$ cat config.mk
export PLATFORM = asap7
export DESIGN_NAME = fifo_rr_scheduler_flat
export DESIGN_NICKNAME = d
export VERILOG_FILES = /design/src/rtl/fifo_rr_scheduler_if.sv /design/src/rtl/fifo_rr_scheduler.sv /design/src/flat_wrapper.sv
export SDC_FILE = /design/constraint.sdc
export NUM_CORES = 1
export LEC_CHECK = 0
export ABC_AREA = 1
export BUFFER_PORTS_ARGS = -buffer_cell BUFx2_ASAP7_75t_R
export CAP_MARGIN = 40
export CORE_MARGIN = 1.5
export CORE_UTILIZATION = 36
export CORNER = WC
export CTS_CLUSTER_SIZE = 20
export DETAILED_ROUTE_END_ITERATION = 7
export GPL_TIMING_DRIVEN = 0
export SYNTH_ARGS = -nofsm -noshare
export SYNTH_HDL_FRONTEND = slang
export SYNTH_SLANG_ARGS = --single-unit
$ cat constraint.sdc
# times in ps, capacitances in fF
create_clock -name clk_i -period 500 [get_ports clk_i]
set_input_delay 50 -clock clk_i [delete_from_list [all_inputs] [get_ports clk_i]]
set_output_delay 50 -clock clk_i [all_outputs]
set_load 5 [all_outputs]
$ cat src/rtl/fifo_rr_scheduler_if.sv
// ---------------------------------------------------------------------------
// fifo_rr_scheduler_if
//   Shared output stream of the round-robin FIFO scheduler.
//
//   Signals
//     data_o   word taken from the granted FIFO
//     ch_o     index of the channel that sourced data_o
//     valid_o  data_o / ch_o / last_o are meaningful this cycle
//     ready_i  downstream consumer accepts the word this cycle
//     last_o   word closes a full-quota burst
//
//   Modports
//     master   scheduler side (drives the word, samples ready)
//     slave    consumer side (samples the word, drives ready)
// ---------------------------------------------------------------------------
interface fifo_rr_scheduler_if #(
  parameter int DATA_WIDTH = 8,
  parameter int CH_WIDTH   = 2
);

  logic [DATA_WIDTH-1:0] data_o;
  logic [CH_WIDTH-1:0]   ch_o;
  logic                  valid_o;
  logic                  ready_i;
  logic                  last_o;

  modport master (
    output data_o,
    output ch_o,
    output valid_o,
    output last_o,
    input  ready_i
  );

  modport slave (
    input  data_o,
    input  ch_o,
    input  valid_o,
    input  last_o,
    output ready_i
  );

endinterface : fifo_rr_scheduler_if

$ cat src/rtl/fifo_rr_scheduler.sv
// ---------------------------------------------------------------------------
// fifo_rr_scheduler
//   Drains CH_AMOUNT first-word-fall-through FIFOs onto one valid/ready
//   stream. Channels are granted round-robin. Each grant may move up to
//   BURST_LEN words, and every word is tagged with its source channel.
//
//   Ports
//     clk_i         clock
//     rst_i         asynchronous, active-high reset
//     ch_mask_i     per-channel eligibility, looked at only while idle
//     fifo_empty_i  empty flag of each FIFO
//     fifo_data_i   head word of each FIFO, channel k at [k*DATA_WIDTH +: DATA_WIDTH]
//     fifo_rd_o     read strobe of each FIFO (one-hot or zero)
//     busy_o        a grant is active
//     out_if        output stream (data_o, ch_o, valid_o, ready_i, last_o)
// ---------------------------------------------------------------------------
module fifo_rr_scheduler #(
  parameter int CH_AMOUNT  = 4,
  parameter int DATA_WIDTH = 8,
  parameter int BURST_LEN  = 4,
  parameter int CH_WIDTH   = $clog2(CH_AMOUNT),
  parameter int CNT_WIDTH  = $clog2(BURST_LEN) + 1
) (
  input  logic                            clk_i,
  input  logic                            rst_i,
  input  logic [CH_AMOUNT-1:0]            ch_mask_i,
  input  logic [CH_AMOUNT-1:0]            fifo_empty_i,
  input  logic [CH_AMOUNT*DATA_WIDTH-1:0] fifo_data_i,
  output logic [CH_AMOUNT-1:0]            fifo_rd_o,
  output logic                            busy_o,
  fifo_rr_scheduler_if.master             out_if
);

  typedef enum logic [0:0] {
    ST_IDLE  = 1'b0,
    ST_GRANT = 1'b1
  } state_t;

  // Registered state
  state_t               state_r;
  logic [CH_WIDTH-1:0]  grant_r;   // channel owning the current grant
  logic [CH_WIDTH-1:0]  ch_r;      // registered copy of the winner for ch_o
  logic [CH_WIDTH-1:0]  ptr_r;     // last channel served; search starts after it
  logic [CNT_WIDTH-1:0] cnt_r;     // words moved in the current grant
  logic                 busy_r;

  // Combinational helpers
  logic [CH_AMOUNT-1:0]  req_s;
  logic [CH_WIDTH-1:0]   cand_s;
  logic [CH_WIDTH-1:0]   win_s;
  logic                  win_found_s;
  logic                  in_grant_s;
  logic                  valid_s;
  logic                  xfer_s;
  logic                  last_s;
  logic                  head_empty_s;
  logic [DATA_WIDTH-1:0] data_s;
  logic [CH_AMOUNT-1:0]  rd_s;
  logic [DATA_WIDTH-1:0] ch_data_s [CH_AMOUNT];

  // Unpack the flat FIFO data bus into one word per channel.
  for (genvar k = 0; k < CH_AMOUNT; k++) begin : g_unpack
    assign ch_data_s[k] = fifo_data_i[k*DATA_WIDTH +: DATA_WIDTH];
  end

  // Round-robin search: start one past the last-served channel, with wrap,
  // so the channel just served has the lowest priority.
  always_comb begin
    req_s       = ~fifo_empty_i & ch_mask_i;
    cand_s      = {CH_WIDTH{1'b0}};
    win_s       = {CH_WIDTH{1'b0}};
    win_found_s = 1'b0;
    for (int i = 1; i <= CH_AMOUNT; i++) begin
      cand_s = CH_WIDTH'((int'(ptr_r) + i) % CH_AMOUNT);
      if (!win_found_s && req_s[cand_s]) begin
        win_found_s = 1'b1;
        win_s       = cand_s;
      end else begin
        win_found_s = win_found_s;
      end
    end
  end

  // Stream handshake of the granted channel. Valid follows the FIFO's empty
  // flag directly, so a word appears the cycle the FIFO presents it.
  always_comb begin
    in_grant_s   = (state_r == ST_GRANT);
    head_empty_s = fifo_empty_i[grant_r];
    valid_s      = in_grant_s & ~head_empty_s;
    xfer_s       = valid_s & out_if.ready_i;
    last_s       = valid_s & (cnt_r == CNT_WIDTH'(BURST_LEN - 1));
    if (in_grant_s) begin
      data_s = ch_data_s[grant_r];
    end else begin
      data_s = {DATA_WIDTH{1'b0}};
    end
  end

  // Read strobe goes only to the granted FIFO and only on an accepted word,
  // which keeps fifo_rd_o one-hot or zero and never reads an empty FIFO.
  always_comb begin
    rd_s = {CH_AMOUNT{1'b0}};
    for (int k = 0; k < CH_AMOUNT; k++) begin
      if (xfer_s && (grant_r == CH_WIDTH'(k))) begin
        rd_s[k] = 1'b1;
      end else begin
        rd_s[k] = 1'b0;
      end
    end
  end

  // Scheduler FSM: arbitrate in IDLE, then stream from the winner until the
  // quota is met or its FIFO runs dry.
  always_ff @(posedge clk_i or posedge rst_i) begin
    if (rst_i) begin
      state_r <= ST_IDLE;
      grant_r <= {CH_WIDTH{1'b0}};
      ch_r    <= {CH_WIDTH{1'b0}};
      ptr_r   <= CH_WIDTH'(CH_AMOUNT - 1);
      cnt_r   <= {CNT_WIDTH{1'b0}};
      busy_r  <= 1'b0;
    end else begin
      case (state_r)
        ST_IDLE: begin
          if (win_found_s) begin
            grant_r <= win_s;
            ch_r    <= win_s;
            cnt_r   <= {CNT_WIDTH{1'b0}};
            busy_r  <= 1'b1;
            state_r <= ST_GRANT;
          end else begin
            busy_r  <= 1'b0;
          end
        end
        ST_GRANT: begin
          if (head_empty_s) begin
            // Early release: the FIFO ran dry before the quota was used.
            ptr_r   <= grant_r;
            busy_r  <= 1'b0;
            state_r <= ST_IDLE;
          end else if (xfer_s) begin
            cnt_r <= cnt_r + CNT_WIDTH'(1);
            if (last_s) begin
              ptr_r   <= grant_r;
              busy_r  <= 1'b0;
              state_r <= ST_IDLE;
            end else begin
              busy_r  <= 1'b1;
            end
          end else begin
            // Backpressure: hold everything, no timeout.
            busy_r <= 1'b1;
          end
        end
        default: begin
          state_r <= ST_IDLE;
          busy_r  <= 1'b0;
        end
      endcase
    end
  end

  assign fifo_rd_o      = rd_s;
  assign busy_o         = busy_r;
  assign out_if.data_o  = data_s;
  assign out_if.ch_o    = ch_r;
  assign out_if.valid_o = valid_s;
  assign out_if.last_o  = last_s;

endmodule : fifo_rr_scheduler

$ cat src/flat_wrapper.sv
// flat-port wrapper written by rule: the top's interface ports become plain ports
module fifo_rr_scheduler_flat 
#(
  parameter int CH_AMOUNT  = 4,
  parameter int DATA_WIDTH = 8,
  parameter int BURST_LEN  = 4,
  parameter int CH_WIDTH   = $clog2(CH_AMOUNT),
  parameter int CNT_WIDTH  = $clog2(BURST_LEN) + 1
)
  (clk_i, rst_i, ch_mask_i, fifo_empty_i, fifo_data_i, fifo_rd_o, busy_o, out_if_data_o, out_if_ch_o, out_if_valid_o, out_if_last_o, out_if_ready_i);
  fifo_rr_scheduler_if #(.DATA_WIDTH(DATA_WIDTH), .CH_WIDTH(CH_WIDTH)) out_if_i ();
  input  logic clk_i;
  input  logic rst_i;
  input  logic [CH_AMOUNT-1:0] ch_mask_i;
  input  logic [CH_AMOUNT-1:0] fifo_empty_i;
  input  logic [CH_AMOUNT*DATA_WIDTH-1:0] fifo_data_i;
  output logic [CH_AMOUNT-1:0] fifo_rd_o;
  output logic busy_o;
  output wire logic [$bits(out_if_i.data_o)-1:0] out_if_data_o;
  output wire logic [$bits(out_if_i.ch_o)-1:0] out_if_ch_o;
  output wire logic [$bits(out_if_i.valid_o)-1:0] out_if_valid_o;
  output wire logic [$bits(out_if_i.last_o)-1:0] out_if_last_o;
  input wire logic [$bits(out_if_i.ready_i)-1:0] out_if_ready_i;
  assign out_if_data_o = out_if_i.data_o;
  assign out_if_ch_o = out_if_i.ch_o;
  assign out_if_valid_o = out_if_i.valid_o;
  assign out_if_last_o = out_if_i.last_o;
  assign out_if_i.ready_i = out_if_ready_i;
  fifo_rr_scheduler #(.CH_AMOUNT(CH_AMOUNT), .DATA_WIDTH(DATA_WIDTH), .BURST_LEN(BURST_LEN), .CH_WIDTH(CH_WIDTH), .CNT_WIDTH(CNT_WIDTH)) u_core (.clk_i(clk_i), .rst_i(rst_i), .ch_mask_i(ch_mask_i), .fifo_empty_i(fifo_empty_i), .fifo_data_i(fifo_data_i), .fifo_rd_o(fifo_rd_o), .busy_o(busy_o), .out_if(out_if_i));
endmodule
==> flow_metrics.tcl, run 1 <==
set metrics [dict create \
    status "finished clean" \
    m2_length_um 177 \
    antennaDiodeCount 0 \
    drc 0 \
    cts_resized 0 \
    m3WireLength_um 195 \
    grt_max_degree 11 \
    synth_largest_area_cell "DFFASRHQNx1" \
    ys_async_sr_fraction 1.000 \
    placed_area_um2 21.94 \
    worst_slew_pin_slew_ps 118.8 \
    via_per_inst 5.812 \
    yosys_warnings 1 \
    drtIter0Drc 21 \
    cp-start-kind "flip-flop" \
    cap_violations 0 \
    syn_inst 133 \
    coreArea_um2 42.69 \
    die-area_um2 93.18 \
    layout.nets 247 \
    num_vias 1453 \
    htreeDepth 1 \
    die_h_um 9.653 \
    min_period_over_period 0.9261 \
    max_freq_ghz 2.160 \
    insertion_delay_ps 55 \
    period_minus_slack_ps 463.1 \
    slowest_delay_ps 85 \
    p_per_area_nw_per_um2 11450 \
    die_x_um 9.653 \
    grtUsageTotal 0.05808 \
    skew_ps 4.760 \
    crit_type "reg -> out" \
    cp_top_family "buffers and inverters" \
    cts_tree "built" \
    postRouteWirelength_um 444 \
    std_cell_rows 24 \
    cts_root_buf "BUFx2" \
    cts_setup_buffers 0 \
    relSlewSlack 0.6286 \
    grt_pass1_vias 1372 \
    post_drt_wl_per_cell_um 1.776 \
    pre_cts_slack_ps 91.41 \
    fin_ws_ps 36.94 \
    ys_seq_area_frac 0.1903 \
    netlist.area_leader.share 0.1903 \
    cts_sinks 8 \
    crit_chain "BUFx3 > INVx1 > NOR2x1 > AO22x1 > OA21x2 > BUFx2" \
    synthTopCellsByArea "DFFASRHQNx1 (19%), AO22x1 (13%), AOI21x1 (9.5%)" \
    cp_max_fo 9 \
    fin_tns_setup_ps 0 \
    yosys_register_bits 8 \
    synth_area_um2 15.94 \
    n_fill_cell 259 \
    slowest_stage "DFFASRHQNx1" \
    drt_pre_antenna_iters 2 \
    cts_made_buffers 3 \
    drive_gt1_frac 0.4901 \
    start_util 0.3733 \
    vdd.ir_drop.worst_mv 2.114 \
    worstPathBufferInverterCount 3 \
    hold_viol_final 0 \
    placed_cells 247 \
    setup.worst_path.end_class "output pin" \
    wl_m4_um 43 \
    setup_viol 0 \
    synthDistinctLibCells 26 \
    report.final.slew_viol_count 0 \
    syn_area_per_cell_um2 0.1198 \
    portBuffers 59 \
    place_congestion 0.5176 \
    rsz0062_at_grt "no" \
    worst_hold_path_type "in -> async" \
    final_area_um2 22.16 \
    required_ps 450 \
    io_pins 60 \
    ant_nets 0 \
    ys.flop_type "DFFASRHQNx1" \
    p_leak_nw 221.6 \
    clk_pin_slew_ps 26 \
    syn_to_final_growth_pct 39.07 \
    overflow 0 \
    ctsHoldBuffers 0 \
    dp_hpwl_um 382 \
    grt_pass1_wl_um 670 \
    worstPathArrival_ps 413 \
    instances_no_fill 250 \
    cts_buffer_depth 2 \
]
[power breakdown]
| group | switching (mW) | internal (mW) |
|---|---|---|
| clock | 0.00489 | 0.00477 |
| combinational | 0.127 | 0.0837 |
| sequential | 0.00765 | 0.0256 |
| total | 0.139 | 0.114 |
[cell usage after synthesis (2+ instances only)]
cell type	count
BUFx3	2
XOR2x2	2
AO21x2	2
DFFASRHQNx1	8
OAI21x1	8
AND2x2	8
AO22x1	16
NOR2x2	2
NAND2x2	5
NAND3x1	3
NAND2x1	13
NOR2x1	13
AND3x1	4
OA21x2	9
AOI21x1	13
INVx1	15
[cells by family (layout without fill, tap and decap cells)]
family,count (synthesis),in the layout,synth area share
compound gates,50,50,0.3797
xor+xnor,2,2,0.02013
buf+inv,22,84,0.09149
flops,8,8,0.1903
other cells,1,8,0.002745
simple gates,50,50,0.3156
[cell type report]
| cell class | instances | area, µm² | area share |
|---|---|---|---|
| clock buffers | 3 | 0.2187 | 0.009868 |
| tie cells | 8 | 0.3499 | 0.01579 |
| flip-flops and latches | 8 | 3.033 | 0.1368 |
| inverters | 18 | 0.9477 | 0.04276 |
| repair buffers | 59 | 4.301 | 0.1941 |
| well taps | 48 | 1.400 | 0.06316 |
| multi-input cells | 102 | 11.40 | 0.5145 |
| plain buffers | 4 | 0.5103 | 0.02303 |
[per-layer routing]
metal | share of wire | global-route usage
M7 | 0 | 0
M6 | 0 | 0
M5 | 0.061 | 0.02291
M4 | 0.097 | 0.01577
M3 | 0.44 | 0.1097
M2 | 0.40 | 0.1335
[through the flow]
| step | hold slack (ps) | total power, mW | utilization |
|---|---|---|---|
| 2_1_floorplan | 50.05 | 0.2083 | - |
| 3_3_place_gp | 83.29 | 0.2428 | 0.5140 |
| 3_5_place_dp | 85.20 | 0.2456 | 0.5140 |
| 4_1_cts | 18.65 | 0.2553 | 0.5191 |
| 5_1_grt | 21.31 | 0.2648 | 0.5191 |
| 6_report | 17.61 | 0.2537 | 0.5191 |
[worst paths after layout]
path | from | to | slack, ps | depth (start not counted)
setup / recovery | u_core.grant_r[0] | out_if_data_o[2] | 37 | 6
hold / removal | rst_i | u_core.cnt_r[1] | 18 | 2
setup reg to reg | u_core.ptr_r[0] | u_core.cnt_r[2] | 95 | 8
hold reg to reg | u_core.cnt_r[2] | u_core.cnt_r[2] | 93 | 1
max in group asynchronous | rst_i | u_core.ptr_r[1] | 414 | 2
min in group clk_i | out_if_ready_i | u_core.cnt_r[2] | 59 | 3
[cell usage in the layout, fill, tap and decap left out, types with 2 or more instances in the layout]
cell type,netlist,final
AND2x2,8,8
AND3x1,4,4
AO21x2,2,2
AO22x1,16,16
AOI21x1,13,13
BUFx2,1,63
BUFx3,2,2
DFFASRHQNx1,8,8
INVx1,15,15
NAND2x1,13,13
NAND2x2,5,5
NAND3x1,3,3
NOR2x1,13,13
NOR2x2,2,2
OA21x2,9,9
OAI21x1,8,8
TIEHIx1,1,8
XOR2x2,2,2
[registers in the layout, summed over array words and instances, names as in the netlist]
name	cells
u_core.in_grant_s	1
u_core.grant_r	2
u_core.ptr_r	2
u_core.cnt_r	3
No activity file was read; power rests on OpenSTA's default activity.
==> run 2, diff against run 1 <==
--- a/config.mk
+++ b/config.mk
@@ -6,7 +6,7 @@
 export NUM_CORES = 1
 export LEC_CHECK = 0
 export ABC_AREA = 1
-export BUFFER_PORTS_ARGS = -buffer_cell BUFx2_ASAP7_75t_R
+export BUFFER_PORTS_ARGS = -buffer_cell BUFx4_ASAP7_75t_R
 export CAP_MARGIN = 40
 export CORE_MARGIN = 1.5
 export CORE_UTILIZATION = 36
==> flow_metrics.tcl, run 2 (synthesis results as in run 1) <==
set metrics [dict create \
    placed_cells 247 \
    cap_violations 0 \
    postRouteWirelength_um 449 \
    insertion_delay_ps 54 \
    start_util 0.3733 \
    p_per_area_nw_per_um2 11120 \
    ant_nets 0 \
    pre_cts_slack_ps 87.82 \
    die_h_um 9.653 \
    overflow 0 \
    cts_sinks 8 \
    fin_ws_ps 33.37 \
    cts_root_buf "BUFx2" \
    cp_top_family "buffers and inverters" \
    grt_max_degree 11 \
    syn_to_final_growth_pct 49.86 \
    htreeDepth 1 \
    min_period_over_period 0.9333 \
    report.final.slew_viol_count 0 \
    cts_tree "built" \
    largest_reg_flops 3 \
    worstPathArrival_ps 417 \
    fin_tns_setup_ps 0 \
    crit_type "reg -> out" \
    std_cell_rows 24 \
    p_leak_nw 272.6 \
    grt_pass1_wl_um 692 \
    cts_setup_buffers 0 \
    reg_top3 "u_core.cnt_r: 3 flops, u_core.grant_r: 2 flops, u_core.ptr_r: 2 flops" \
    n_fill_cell 240 \
    setup.worst_path.end_class "output pin" \
    dp_hpwl_um 399.9 \
    layout.nets 247 \
    crit_chain "BUFx3 > INVx1 > NOR2x1 > AO22x1 > OA21x2 > BUFx4" \
    num_vias 1422 \
    via_per_inst 5.688 \
    slowest_stage "DFFASRHQNx1" \
    drtIter0Drc 26 \
    max_freq_ghz 2.143 \
    die-area_um2 93.18 \
    period_minus_slack_ps 466.6 \
    setup_viol 0 \
    rsz0062_at_grt "no" \
    worst_hold_path_type "in -> async" \
    cp-start-kind "flip-flop" \
    skew_ps 3.100 \
    switchingPower_uw 139.3 \
    instances_no_fill 250 \
    pwr-share-clk 0.034 \
    clk_pin_slew_ps 21 \
    drc 0 \
    drt_pre_antenna_iters 2 \
    coreArea_um2 42.69 \
    cts_buffer_depth 2 \
    vdd.ir_drop.worst_mv 2.293 \
    finalPower_uw 265.6 \
    cts_resized 0 \
    status "finished clean" \
    drive_gt1_frac 0.4901 \
    antennaDiodeCount 0 \
    place_congestion 0.5102 \
    top_register "u_core.cnt_r" \
    swShare 0.5245 \
    grt_pass1_vias 1398 \
    power.internal_uw 126.0 \
    relSlewSlack 0.6581 \
    post_drt_wl_per_cell_um 1.796 \
    worstPathBufferInverterCount 3 \
    cts_made_buffers 3 \
    grtUsageTotal 0.05966 \
    hold_viol_final 0 \
    portBuffers 59 \
    required_ps 450 \
    final_cell_mix "BUFx4 (59), AO22x1 (16), INVx1 (15)" \
    cp_max_fo 9 \
    layout_commonest_cell "BUFx4" \
    slowest_delay_ps 85 \
    finish.utilization 0.5594 \
    power_frac_comb 0.841 \
    worst_slew_pin_slew_ps 109.4 \
    ctsHoldBuffers 0 \
    die_x_um 9.653 \
    p_seq_frac 0.125 \
    io_pins 60 \
]
==> run 2: power by group through the flow <==
| stage | clock network [mW] | registers, mW | logic (mW) |
|---|---|---|---|
| after floorplan | 0 | 0.0328 | 0.176 |
| after global placement | 0 | 0.0335 | 0.222 |
| after detailed placement | 0 | 0.0336 | 0.225 |
| after global routing | 0.00995 | 0.0338 | 0.234 |
| final | 0.00907 | 0.0333 | 0.223 |
| after CTS | 0.00926 | 0.0333 | 0.226 |
==> run 2: final timing paths <==
| path | start | to | slack (ps) | cells past startpoint |
|---|---|---|---|---|
| max | u_core.grant_r[0] | out_if_data_o[5] | 33 | 6 |
| min | rst_i | u_core.in_grant_s | 29 | 2 |
| max reg2reg | u_core.ptr_r[0] | u_core.cnt_r[2] | 90 | 8 |
| min reg2reg | u_core.cnt_r[2] | u_core.cnt_r[2] | 92 | 1 |
| max in group asynchronous | rst_i | u_core.ptr_r[1] | 408 | 2 |
| min in group clk_i | out_if_ready_i | u_core.cnt_r[2] | 68 | 3 |
==> run 2: per-stage QoR <==
| step | cell area [µm²] | hold WS, ps |
|---|---|---|
| 6_report | 23.88 | 29.20 |
| 5_1_grt | 23.88 | 28.52 |
| 4_1_cts | 23.88 | 28.89 |
| 3_5_place_dp | 23.66 | 93.21 |
| 3_3_place_gp | 23.66 | 91.26 |
| 2_1_floorplan | 16.24 | 50.05 |
==> run 2: area by class of cell <==
| type | count | area (µm²) | area share |
|---|---|---|---|
| Sequential cell | 8 | 3.033 | 0.1270 |
| Buffer | 4 | 0.5103 | 0.02137 |
| Clock buffer | 3 | 0.2187 | 0.009158 |
| Timing Repair Buffer | 59 | 6.022 | 0.2521 |
| Tie cell | 8 | 0.3499 | 0.01465 |
| Multi-Input combinational cell | 102 | 11.40 | 0.4774 |
| Tap cell | 48 | 1.400 | 0.05861 |
| Inverter | 18 | 0.9477 | 0.03968 |
==> run 2: layer usage <==
metal  wire length [µm]  up-vias  global-route usage
M1                    -      582                   -
M3                  193       87              0.1118
M5                   32        0             0.02852
M2                  186      723              0.1332
M4                   36       30             0.01712
M6                    0        0                   0
M7                    0        -                   0
==> run 3, diff against run 2 <==
--- a/config.mk
+++ b/config.mk
@@ -9,11 +9,12 @@
 export BUFFER_PORTS_ARGS = -buffer_cell BUFx4_ASAP7_75t_R
 export CAP_MARGIN = 40
 export CORE_MARGIN = 1.5
-export CORE_UTILIZATION = 36
+export CORE_UTILIZATION = 48
 export CORNER = WC
 export CTS_CLUSTER_SIZE = 20
 export DETAILED_ROUTE_END_ITERATION = 7
 export GPL_TIMING_DRIVEN = 0
+export PLACE_DENSITY = 0.82
 export SYNTH_ARGS = -nofsm -noshare
 export SYNTH_HDL_FRONTEND = slang
 export SYNTH_SLANG_ARGS = --single-unit
==> constraint.sdc (replaced) <==
# times in ps, capacitances in fF
create_clock -name clk_i -period 455 [get_ports clk_i]
set_input_delay 45.5 -clock clk_i [delete_from_list [all_inputs] [get_ports clk_i]]
set_output_delay 45.5 -clock clk_i [all_outputs]
set_load 5 [all_outputs]
==> flow_metrics.tcl, run 3 (synthesis results as in run 1) <==
set metrics [dict create \
    htreeDepth 1 \
    fin_tns_setup_ps 0 \
    hold_viol_final 0 \
    p_per_area_nw_per_um2 12370 \
    min_period_over_period 0.9634 \
    cts_root_buf "BUFx2" \
    required_ps 410 \
    period_minus_slack_ps 438.3 \
    crit_type "reg -> out" \
    ant_nets 0 \
    final_area_um2 23.74 \
    vdd.ir_drop.worst_mv 8.800 \
    cts_resized 1 \
    rsz0062_at_grt "no" \
    cp-start-kind "flip-flop" \
    place_congestion 0.5014 \
    drt_pre_antenna_iters 3 \
    final_cell_mix "BUFx4 (59), AO22x1 (16), INVx1 (13), AOI21x1 (13), NAND2x1 (13)" \
    cts_tree "built" \
    layout_commonest_cell "BUFx4" \
    post_drt_wl_per_cell_um 1.760 \
    num_vias 1466 \
    coreArea_um2 30.91 \
    pre_cts_slack_ps 48.57 \
    placed_area_um2 23.43 \
    worst_slew_pin_slew_ps 119.4 \
    std_cell_rows 20 \
    start_util 0.5156 \
    grtUsageTotal 0.06881 \
    portBuffers 59 \
    drtIter0Drc 5 \
    wl_m4_um 30 \
    drc 0 \
    syn_to_final_growth_pct 48.95 \
    clk_pin_slew_ps 23 \
    cts_sinks 8 \
    top_register "u_core.cnt_r" \
    cap_violations 0 \
    r2r_end "u_core.cnt_r[1]" \
    max_freq_ghz 2.281 \
    insertion_delay_ps 54 \
    die_h_um 8.761 \
    grt_pass1_wl_um 683 \
    reg_top3 "u_core.cnt_r: 3 flops, u_core.grant_r: 2 flops, u_core.ptr_r: 2 flops" \
    ctsHoldBuffers 0 \
    reg2reg_depth 10 \
    hold_slack_ps 27.74 \
    finish.utilization 0.7679 \
    antennaDiodeCount 0 \
    worst_hold_path_type "in -> async" \
    cts_buffer_depth 2 \
    worst_r2r_startpoint "u_core.ptr_r[0]" \
    grt_max_degree 11 \
    die_x_um 8.761 \
    layout.nets 247 \
    io_pins 60 \
    m3WireLength_um 215 \
    relSlewSlack 0.6269 \
    setup_viol 0 \
    cp_max_fo 8 \
    setup.worst_path.end_class "output pin" \
    cts_made_buffers 3 \
    largest_reg_flops 3 \
    dp_hpwl_um 383.5 \
    reg2reg_slack_ps 49 \
    p_leak_nw 274.1 \
    skew_ps 2.789 \
    fin_ws_ps 16.67 \
    report.final.slew_viol_count 0 \
    overflow 0 \
    drive_gt1_frac 0.5050 \
    die-area_um2 76.76 \
    via_per_inst 6.058 \
    worstPathArrival_ps 393 \
    m2_length_um 130 \
    grt_pass1_vias 1494 \
    status "finished clean" \
    postRouteWirelength_um 426 \
    cts_setup_buffers 0 \
]
==> run 3: changes by cell type in the layout (fill, tap and decap cells not counted) <==
cell / previous run / this run
INVx2: 1 / 3
NOR2x1: 13 / 12
NOR2x2: 2 / 3
INVx1: 15 / 13
==> run 3: worst max path at each step <==
stage / slack [ps] / endpoint / start / depth (start not counted)
finish: 17 / fifo_rd_o[0] / u_core.grant_r[0] / 7
floorplan: 57 / u_core.cnt_r[1] / u_core.grant_r[0] / 9
global placement: 52 / u_core.cnt_r[1] / u_core.ptr_r[0] / 10
global route: 1 / fifo_rd_o[3] / u_core.grant_r[0] / 7
detailed placement: 49 / u_core.cnt_r[1] / u_core.ptr_r[0] / 10
CTS: 2 / out_if_data_o[7] / u_core.in_grant_s / 4
==> run 3: final cells by class <==
| type | count | area [µm²] |
|---|---|---|
| Multi-Input combinational cell | 102 | 11.46 |
| Fill cell | 187 | 7.173 |
| Timing Repair Buffer | 59 | 6.022 |
| Sequential cell | 8 | 3.033 |
| Tap cell | 40 | 1.166 |
| Inverter | 18 | 0.9769 |
| Buffer | 4 | 0.5103 |
| Tie cell | 8 | 0.3499 |
| Clock buffer | 3 | 0.2187 |
==> run 3: per-stage QoR <==
step / cells / power, mW
2_1_floorplan: 140 / 0.2289
3_3_place_gp: 239 / 0.2793
3_5_place_dp: 239 / 0.2823
4_1_cts: 242 / 0.2943
5_1_grt: 242 / 0.3052
6_report: 242 / 0.2935
==> run 3: metal layers <==
layer | global-route usage | vias up | share of wire
M1 | - | 582 | -
M5 | 0.04538 | 0 | 0.12
M7 | 0 | - | 0
M6 | 0 | 0 | 0
M2 | 0.1242 | 746 | 0.31
M4 | 0.02287 | 50 | 0.070
M3 | 0.1444 | 88 | 0.50
==> run 3: critical path, cell delays in order, from the launching register on <==
cell	delay [ps]
DFFASRHQNx1	85
BUFx3	45
AND2x2	38
OAI21x1	26
NAND2x2	24
NOR2x2	30
AND3x1	45
BUFx4	44
==> run 3: report_power, final <==
part,internal [mW],switching (mW)
Sequential,0.0282,0.00896
Clock,0.00523,0.00514
Combinational,0.106,0.140
